### config.mk
export PLATFORM = asap7
export DESIGN_NAME = in_service_ctrl_flat
export DESIGN_NICKNAME = d
export VERILOG_FILES = /design/src/rtl/in_service_ctrl_if.sv /design/src/rtl/in_service_ctrl.sv /design/src/flat_wrapper.sv
export SDC_FILE = /design/constraint.sdc
export NUM_CORES = 1
export LEC_CHECK = 0
export ABC_AREA = 0
export BUFFER_PORTS_ARGS = -buffer_cell BUFx4_ASAP7_75t_R
export CORE_ASPECT_RATIO = 0.7
export CORE_MARGIN = 1.2
export CORE_UTILIZATION = 42
export CORNER = BC
export CTS_CLUSTER_SIZE = 8
export DETAILED_ROUTE_END_ITERATION = 10
export GPL_TIMING_DRIVEN = 0
export REMOVE_ABC_BUFFERS = 1
export SYNTH_ARGS = -nofsm -noshare
export SYNTH_HDL_FRONTEND = slang
export SYNTH_SLANG_ARGS = --single-unit
export TNS_END_PERCENT = 30
### constraint.sdc
# times in ps, capacitances in fF
create_clock -name clock -period 372 [get_ports clock]
set_input_delay 37.2 -clock clock [delete_from_list [all_inputs] [get_ports clock]]
set_output_delay 37.2 -clock clock [all_outputs]
set_load 0.5 [all_outputs]
### src/rtl/in_service_ctrl_if.sv
// In-service controller bus: strobes and configuration in, ISR status out.
// With PIC_SPECIAL_MASK_EN defined the special-mask inputs are added.
interface in_service_ctrl_if #(
  parameter int LEVELS = 8,
  parameter int PTR_W  = 3
);
  logic [LEVELS-1:0] interrupt;
  logic              latch_in_service;
  logic              end_of_ack;
  logic              eoi_cmd;
  logic [1:0]        eoi_type;
  logic [PTR_W-1:0]  eoi_level;
  logic              auto_eoi;
  logic              auto_rotate;
`ifdef PIC_SPECIAL_MASK_EN
  logic              special_mask_mode;
  logic [LEVELS-1:0] interrupt_mask;
`endif
  logic [LEVELS-1:0] in_service_register;
  logic [LEVELS-1:0] highest_level_in_service;
  logic [PTR_W-1:0]  priority_rotate;
  logic              isr_any;

  // Driver side: issues strobes, observes status.
  modport master (
`ifdef PIC_SPECIAL_MASK_EN
    output special_mask_mode, interrupt_mask,
`endif
    output interrupt, latch_in_service, end_of_ack, eoi_cmd, eoi_type,
    output eoi_level, auto_eoi, auto_rotate,
    input  in_service_register, highest_level_in_service, priority_rotate, isr_any
  );

  // Controller side.
  modport slave (
`ifdef PIC_SPECIAL_MASK_EN
    input  special_mask_mode, interrupt_mask,
`endif
    input  interrupt, latch_in_service, end_of_ack, eoi_cmd, eoi_type,
    input  eoi_level, auto_eoi, auto_rotate,
    output in_service_register, highest_level_in_service, priority_rotate, isr_any
  );
endinterface

### src/rtl/in_service_ctrl.sv
// Interrupt in-service register with rotating priority, specific /
// non-specific EOI, set-priority and auto-EOI (optionally rotating).
// Optional feature macro: PIC_SPECIAL_MASK_EN (special mask mode; masked
// ISR bits are hidden from priority resolution but kept in the ISR).
module in_service_ctrl #(
  parameter int LEVELS = 8,
  parameter int PTR_W  = 3
) (
  input logic              clock,
  input logic              reset_n,
  in_service_ctrl_if.slave bus
);

  logic [LEVELS-1:0] r_isr;
  logic [PTR_W-1:0]  r_last;
  logic [PTR_W-1:0]  r_rot;

  logic [LEVELS-1:0] w_mask;
  logic [LEVELS-1:0] w_eff;
  logic [LEVELS-1:0] w_high_oh;
  logic [LEVELS-1:0] w_clear;
  logic [PTR_W-1:0]  w_high_idx;
  logic [PTR_W-1:0]  w_lat_idx;
  logic [PTR_W-1:0]  w_rot_next;
  logic              w_any;
  logic              w_eoi_rot;

`ifdef PIC_SPECIAL_MASK_EN
  assign w_mask = bus.special_mask_mode ? bus.interrupt_mask : '0;
`else
  assign w_mask = '0;
`endif

  assign w_eff     = r_isr & ~w_mask;
  assign w_any     = |w_eff;
  assign w_high_oh = w_any ? (LEVELS'(1) << w_high_idx) : '0;

  // Scan from the level just above the lowest-priority one, wrapping around.
  always_comb begin
    logic [PTR_W-1:0] v_idx;
    logic             v_found;
    v_found    = 1'b0;
    v_idx      = '0;
    w_high_idx = '0;
    for (int k = 1; k <= LEVELS; k++) begin
      v_idx = r_rot + PTR_W'(k);
      if (!v_found && w_eff[v_idx]) begin
        v_found    = 1'b1;
        w_high_idx = v_idx;
      end
    end
  end

  // One-hot to index for the level being latched.
  always_comb begin
    w_lat_idx = '0;
    for (int i = 0; i < LEVELS; i++) begin
      if (bus.interrupt[i]) w_lat_idx = w_lat_idx | PTR_W'(i);
    end
  end

  // Clear mask and rotate update; an EOI rotate beats an auto-EOI rotate.
  always_comb begin
    w_clear    = '0;
    w_rot_next = r_rot;
    w_eoi_rot  = 1'b0;
    if (bus.eoi_cmd) begin
      case (bus.eoi_type)
        2'b00: w_clear = w_high_oh;
        2'b01: w_clear = LEVELS'(1) << bus.eoi_level;
        2'b10: begin
          w_clear = w_high_oh;
          if (w_any) begin
            w_rot_next = w_high_idx;
            w_eoi_rot  = 1'b1;
          end
        end
        default: begin
          w_rot_next = bus.eoi_level;
          w_eoi_rot  = 1'b1;
        end
      endcase
    end
    if (bus.end_of_ack && bus.auto_eoi) begin
      w_clear = w_clear | (LEVELS'(1) << r_last);
      if (bus.auto_rotate && !w_eoi_rot) w_rot_next = r_last;
    end
  end

  // State registers; a set on the same edge overrides a clear.
  always_ff @(posedge clock or negedge reset_n) begin
    if (!reset_n) begin
      r_isr  <= '0;
      r_last <= '0;
      r_rot  <= PTR_W'(LEVELS - 1);
    end else begin
      r_isr <= (r_isr & ~w_clear) | (bus.latch_in_service ? bus.interrupt : '0);
      if (bus.latch_in_service) r_last <= w_lat_idx;
      r_rot <= w_rot_next;
    end
  end

  assign bus.in_service_register      = r_isr;
  assign bus.highest_level_in_service = w_high_oh;
  assign bus.priority_rotate          = r_rot;
  assign bus.isr_any                  = w_any;

endmodule

### src/flat_wrapper.sv
// flat-port wrapper written by rule: the top's interface ports become plain ports
module in_service_ctrl_flat 
#(
  parameter int LEVELS = 8,
  parameter int PTR_W  = 3
)
  (clock, reset_n, bus_interrupt, bus_latch_in_service, bus_end_of_ack, bus_eoi_cmd, bus_eoi_type, bus_eoi_level, bus_auto_eoi, bus_auto_rotate, bus_in_service_register, bus_highest_level_in_service, bus_priority_rotate, bus_isr_any);
  in_service_ctrl_if #(.LEVELS(LEVELS), .PTR_W(PTR_W)) bus_i ();
  input logic clock;
  input logic reset_n;
  input wire logic [$bits(bus_i.interrupt)-1:0] bus_interrupt;
  input wire logic [$bits(bus_i.latch_in_service)-1:0] bus_latch_in_service;
  input wire logic [$bits(bus_i.end_of_ack)-1:0] bus_end_of_ack;
  input wire logic [$bits(bus_i.eoi_cmd)-1:0] bus_eoi_cmd;
  input wire logic [$bits(bus_i.eoi_type)-1:0] bus_eoi_type;
  input wire logic [$bits(bus_i.eoi_level)-1:0] bus_eoi_level;
  input wire logic [$bits(bus_i.auto_eoi)-1:0] bus_auto_eoi;
  input wire logic [$bits(bus_i.auto_rotate)-1:0] bus_auto_rotate;
  output wire logic [$bits(bus_i.in_service_register)-1:0] bus_in_service_register;
  output wire logic [$bits(bus_i.highest_level_in_service)-1:0] bus_highest_level_in_service;
  output wire logic [$bits(bus_i.priority_rotate)-1:0] bus_priority_rotate;
  output wire logic [$bits(bus_i.isr_any)-1:0] bus_isr_any;
  assign bus_i.interrupt = bus_interrupt;
  assign bus_i.latch_in_service = bus_latch_in_service;
  assign bus_i.end_of_ack = bus_end_of_ack;
  assign bus_i.eoi_cmd = bus_eoi_cmd;
  assign bus_i.eoi_type = bus_eoi_type;
  assign bus_i.eoi_level = bus_eoi_level;
  assign bus_i.auto_eoi = bus_auto_eoi;
  assign bus_i.auto_rotate = bus_auto_rotate;
  assign bus_in_service_register = bus_i.in_service_register;
  assign bus_highest_level_in_service = bus_i.highest_level_in_service;
  assign bus_priority_rotate = bus_i.priority_rotate;
  assign bus_isr_any = bus_i.isr_any;
  in_service_ctrl #(.LEVELS(LEVELS), .PTR_W(PTR_W)) u_core (.clock(clock), .reset_n(reset_n), .bus(bus_i));
endmodule
== After elaboration in Yosys (flattened, before gate mapping) ==
Index checks and enable logic that the tools add are counted.
Widths: inputs -> output; s select.
Word-level totals
  register bits after elaboration: 14
  bits of input ports: 20
  output and inout port bits: 20
  logic and storage cells: 99
Operators by class
  $add $sub $neg: 7
  order comparisons: 8
  eq/ne operators: 2
  shifts and indexed selects: 3
  muxes and demuxes: 51
  bitwise logic cells: 4
  reduce and logical (&&, ||, !) cells: 21
Operators with widths (number)
  $mux 3: 16
  $lt 3x4->1 const B: 8
  $mux 8: 4
  $bmux 1 s3: 8
  $shl 1x3->8 const A: 3
  $mux 1: 18
  $or 8x8->8: 2
  $pmux 8 s2: 1
  $add 3x3->3 const B: 4
  $logic_and 1x1->1: 9
  $and 8x8->8: 1
  $logic_not 1->1: 8
  $not 8->8: 1
  $reduce_or 8->1: 1
  $add 3x2->3 const B: 2
  $pmux 3 s2: 1
  $mux 2: 2
  $reduce_or 2->1: 2
  $add 3x1->3 const B: 1
  $eq 2x1->1 const B: 1
  $eq 2x2->1 const B: 1
  $logic_not 2->1: 1
  $pmux 1 s2: 1

== Logic depth before layout (Yosys ltp) ==
  depth in word-level cells: 34
  gate-level depth with buffers: 12
  mapped depth without buffers: 9

== Worst setup path before layout ==
OpenSTA, ideal clock, no wires.
  path kind: reg2out
  start: register u_core.r_rot[0] (netlist: u_core.bus.priority_rotate[0])
  end: output port bus_highest_level_in_service[2]
  arrival time: 283.7 ps
  setup slack: 51.1 ps
  cell stages (with the launch flop): 11
  cells stage by stage: DFFASRHQNx1 BUFx5 OA211x2 OR3x1 AO222x2 NOR2x2 AND3x1 OA22x2 BUFx4f NOR2x1 AND2x2
Between the ends
  word-level cells in the longest chain between the ends: 27
  elaborated cells on any way between the ends: 54
Ends and longest elaborated chain
  from (decl): line in_service_ctrl.sv:16  | logic [PTR_W-1:0] r_rot;
  from (signal assigned): line in_service_ctrl.sv:95  | r_rot <= PTR_W'(LEVELS - 1);
  from (signal assigned): line in_service_ctrl.sv:99  | r_rot <= w_rot_next;
  $add 3x1->3: line in_service_ctrl.sv:46  | v_idx = r_rot + PTR_W'(k);
  $bmux 1 s3: line in_service_ctrl.sv:47  | if (!v_found && w_eff[v_idx]) begin
  $mux 1 (implied by the code): line in_service_ctrl.sv:47
  $mux 1: line in_service_ctrl.sv:47
  $logic_not 1->1: line in_service_ctrl.sv:47
  $logic_and 1x1->1: line in_service_ctrl.sv:47
  $mux 1: line in_service_ctrl.sv:47
  $logic_not 1->1: line in_service_ctrl.sv:47
  (+11 left out)
  $logic_not 1->1: line in_service_ctrl.sv:47
  $logic_and 1x1->1: line in_service_ctrl.sv:47
  $mux 1: line in_service_ctrl.sv:47
  $logic_not 1->1: line in_service_ctrl.sv:47
  $logic_and 1x1->1: line in_service_ctrl.sv:47
  $mux 3 (*): line in_service_ctrl.sv:47
  $shl 1x3->8 (*): line in_service_ctrl.sv:36  | assign w_high_oh = w_any ? (LEVELS'(1) << w_high_idx) : '0;
  $mux 8 (*): line in_service_ctrl.sv:36
  to (decl): line flat_wrapper.sv:20  | output wire logic [$bits(bus_i.highest_level_in_service)-1:0] bus_highest_level_in_service;
Mark *: on every way between the ends. The rest lies on a longest branch, timed or not. The select of a mux whose other input is x is not followed.

== Worst setup path after layout ==
  start: register u_core.r_rot[1] (netlist: u_core.bus.priority_rotate[1])
  end: output port bus_highest_level_in_service[6]
The elaborated chain is that of the path after synthesis.

==> flow_summary.yaml <==
status:
  outcome: "completed"
logic_synthesis:
  synthTopCellsByArea: "DFFASRHQNx1 18%, AND2x2 6.3%, OA211x2 6.2%"
  syn_area_um2: 30.3
  netlist_instances: 259
  ys.flop_type: "DFFASRHQNx1"
  ys_seq_area_share_pct: 17.5
  synth-async-reset-ratio_pct: 100
  synth_top_area_share_pct: 17.5
  synth_seq_cells: 14
  synth_top_area_cell: "DFFASRHQNx1"
  yosys_warnings: 1
  syn-mean-instance-area_um2: 0.117
  yosys.cell_types.count: 46
timing:
  skew_ps: 3.56
  rsz0062_at_grt: "yes"
  worst_pin_slew_ps: 58.1
  layout_min_cycle_time_ps: 367
  hold_ws_ps: 4.82
  fin_crit_sh_pct: 98.5
  finalSetupTns_ps: 0
  drv_slew: 0
  max_freq_mhz: 2730
  setup_violations: 0
  finalHoldViolations: 0
  relSlewSlack_pct: 81.8
finish:
  n_fill_cell: 376
  utilization_pct: 56.1
  synthToLayoutAreaGrowth_pct: 26.2
  stdcell_area_um2: 38.3
  final_common_cell: "BUFx4"
  n_antenna_cell: 0
  final_layout_size_suffix_gt1_share_pct: 47.7
  fin_nets: 348
  mostFrequentLayoutCells: "37 x BUFx4, 24 x INVx1, 22 x AND2x2"
worst_setup_path:
  worstPathArrival_ps: 329
  r2r_setup_slack_ps: 39
  worst_setup_path_end_kind: "output pin"
  max_stage_delay_ps: 44
  startpoint_type: "flip-flop"
  crit_path_max_fanout: 5
  timing.rr.start: "u_core.bus.priority_rotate[1]$_DFF_PN1_"
  cp_common_cell: "BUFx6f"
  path_buf_inv: 6
  path_cells: "BUFx6f, BUFx6f, BUFx3, NAND2x1, OA211x2, OR3x1, AO222x2, NOR2x2, BUFx6f, BUFx3, OAI21x1, AND4x2, NOR2x1, AND2x2, BUFx4"
  crit_type: "flip-flop to output pin"
  r2r-end: "u_core.bus.in_service_register[0]$_DFF_PN0_"
  r2r_cells: 12
  crit_required_ps: 335
  cpMaxStageDelayCell: "DFFASRHQNx1"
  crit_family: "buffers and inverters"
clock_tree:
  tritoncts: "done"
  htreeDepth: 1
  root_buffer: "BUFx2"
  clk_latency_ps: 33
  ctsLongestPathBuffers: 2
  hold_buffers: 0
  cts_made_buffers: 3
  clk_pin_slew_worst_paths_ps: 21
  cts_sinks: 14
die:
  num_io_pins: 40
  dieWidth_um: 12.6
  die_y_um: 9.51
  placementRows: 25
  die-area_um2: 119
  start_util_pct: 44.5
  core_um2: 68.2
power_and_ir_drop:
  power_density_mw_per_mm2: 20200
  vdd_drop_max_mv: 4.62
  power_leakage_nw: 25.4
  finalPower_uw: 774
min_path:
  hp-class: "input pin to asynchronous set/reset pin"
global_route:
  grt_overflow: 0
  grt_first_pass_wirelength_um: 1330
  grt_usage_pct: 8.63
  grt_pass1_vias: 2551
  grt_start_max_net_pins: 19
drt:
  routed_wl_um: 880
  vias: 3007
  wl_m2_um: 381
  via_per_inst: 7.98
  wl_m3_um: 350
  drtAntennaViolNets: 0
  first_pass_iters: 4
  drc: 0
  dr_wl_m4_um: 127
  wl_per_cell_um: 2.33
  top_layer: "M5"
  drt-initial-drc-count: 80
flow_run:
  drv_cap: 0
placement:
  dp_hpwl_um: 647
  placed_area_um2: 34.7
  io_buffers: 39
  gp_congestion: 0.597
-- synthesized netlist by cell type, types with 2 or more instances --
cell type,n
INVx1,24
AOI22x1,6
NAND2x1,19
AND3x1,13
DFFASRHQNx1,14
OR3x1,13
AO21x1,12
INVx4,2
AOI21x1,3
OR2x2,4
AND4x1,7
OAI21x1,10
BUFx6f,3
XNOR2x2,6
AO221x1,6
OR3x2,2
BUFx2,3
AO221x2,2
AND5x1,2
BUFx4f,4
OAI22x1,3
AO22x1,2
OA211x2,16
AND2x2,22
NOR2x1,12
OA21x2,16
OR5x1,7
AOI221x1,2
AO32x1,7
-- what timing repair did --
item                                    in CTS  in global routing
resized for setup                            2                 12
pin swaps                                    2                 18
setup buffers                               10                 14
gates cloned                                 0                  1
endpoints found under the setup margin      19                  8
-- cell type report --
cell class	count	area (um^2)	area share, %
Inverter	27	1.28	3.35
Clock buffer	4	0.394	1.03
Sequential cell	14	5.31	13.9
Timing Repair Buffer	64	6.82	17.8
Tie cell	14	0.612	1.60
Multi-Input combinational cell	204	22.4	58.5
Tap cell	50	1.46	3.81
-- worst reg2reg max path: stages, from the launching register on --
cell	delay, ps
DFFASRHQNx1	44
BUFx6f	17
BUFx12f	17
NAND2x1	11
OA211x2	31
OA21x2	19
AO221x2	33
AO31x2	23
AO221x1	23
OR4x2	33
BUFx3	19
OR5x1	32
AO221x2	25
-- state kept, by name, summed over array words and instances, names as in the netlist --
signal	flops
u_core.bus.in_service_register	8
u_core.bus.priority_rotate	3
u_core.r_last	3
-- kinds of logic after synthesis --
group | Yosys count | synth area share (%)
other cells | 1 | 0.144
simple gates | 108 | 33.5
xor+xnor | 7 | 3.70
buf+inv | 40 | 9.47
flops | 14 | 17.5
compound gates | 89 | 35.7
-- stage by stage --
step	setup slack, ps	cells
after floorplan	-3.25	259
after global placement	-54.8	348
after detailed placement	-59.5	348
after CTS	0.679	362
after global routing	-3.32	377
final	5.42	377
-- power by group --
part	switching (mW)	internal (mW)
sequential	0.0206	0.0742
combinational	0.313	0.323
clock	0.0203	0.0229
total	0.354	0.420
-- metal layers --
| metal | up-vias | track usage (%) |
|---|---|---|
| M6 | 0 | 0 |
| M4 | 28 | 3.38 |
| M1 | 1090 | - |
| M2 | 1618 | 23.6 |
| M3 | 271 | 13.7 |
| M7 | - | 0 |
| M5 | 0 | 1.20 |
-- worst max-delay path by stage --
stage | to | depth (start not counted) | slack [ps] | startpoint
after floorplan | bus_highest_level_in_service[2] | 9 | -3 | u_core.bus.priority_rotate[1]$_DFF_PN1_
after global placement | bus_highest_level_in_service[2] | 10 | -55 | u_core.bus.priority_rotate[1]$_DFF_PN1_
after detailed placement | bus_highest_level_in_service[2] | 10 | -59 | u_core.bus.priority_rotate[1]$_DFF_PN1_
after CTS | bus_highest_level_in_service[2] | 13 | 0.7 | u_core.bus.priority_rotate[1]$_DFF_PN1_
after global routing | bus_highest_level_in_service[6] | 15 | -3 | u_core.bus.priority_rotate[1]$_DFF_PN1_
final | bus_highest_level_in_service[6] | 15 | 5 | u_core.bus.priority_rotate[1]$_DFF_PN1_
Power figures use the tool's default switching activity.
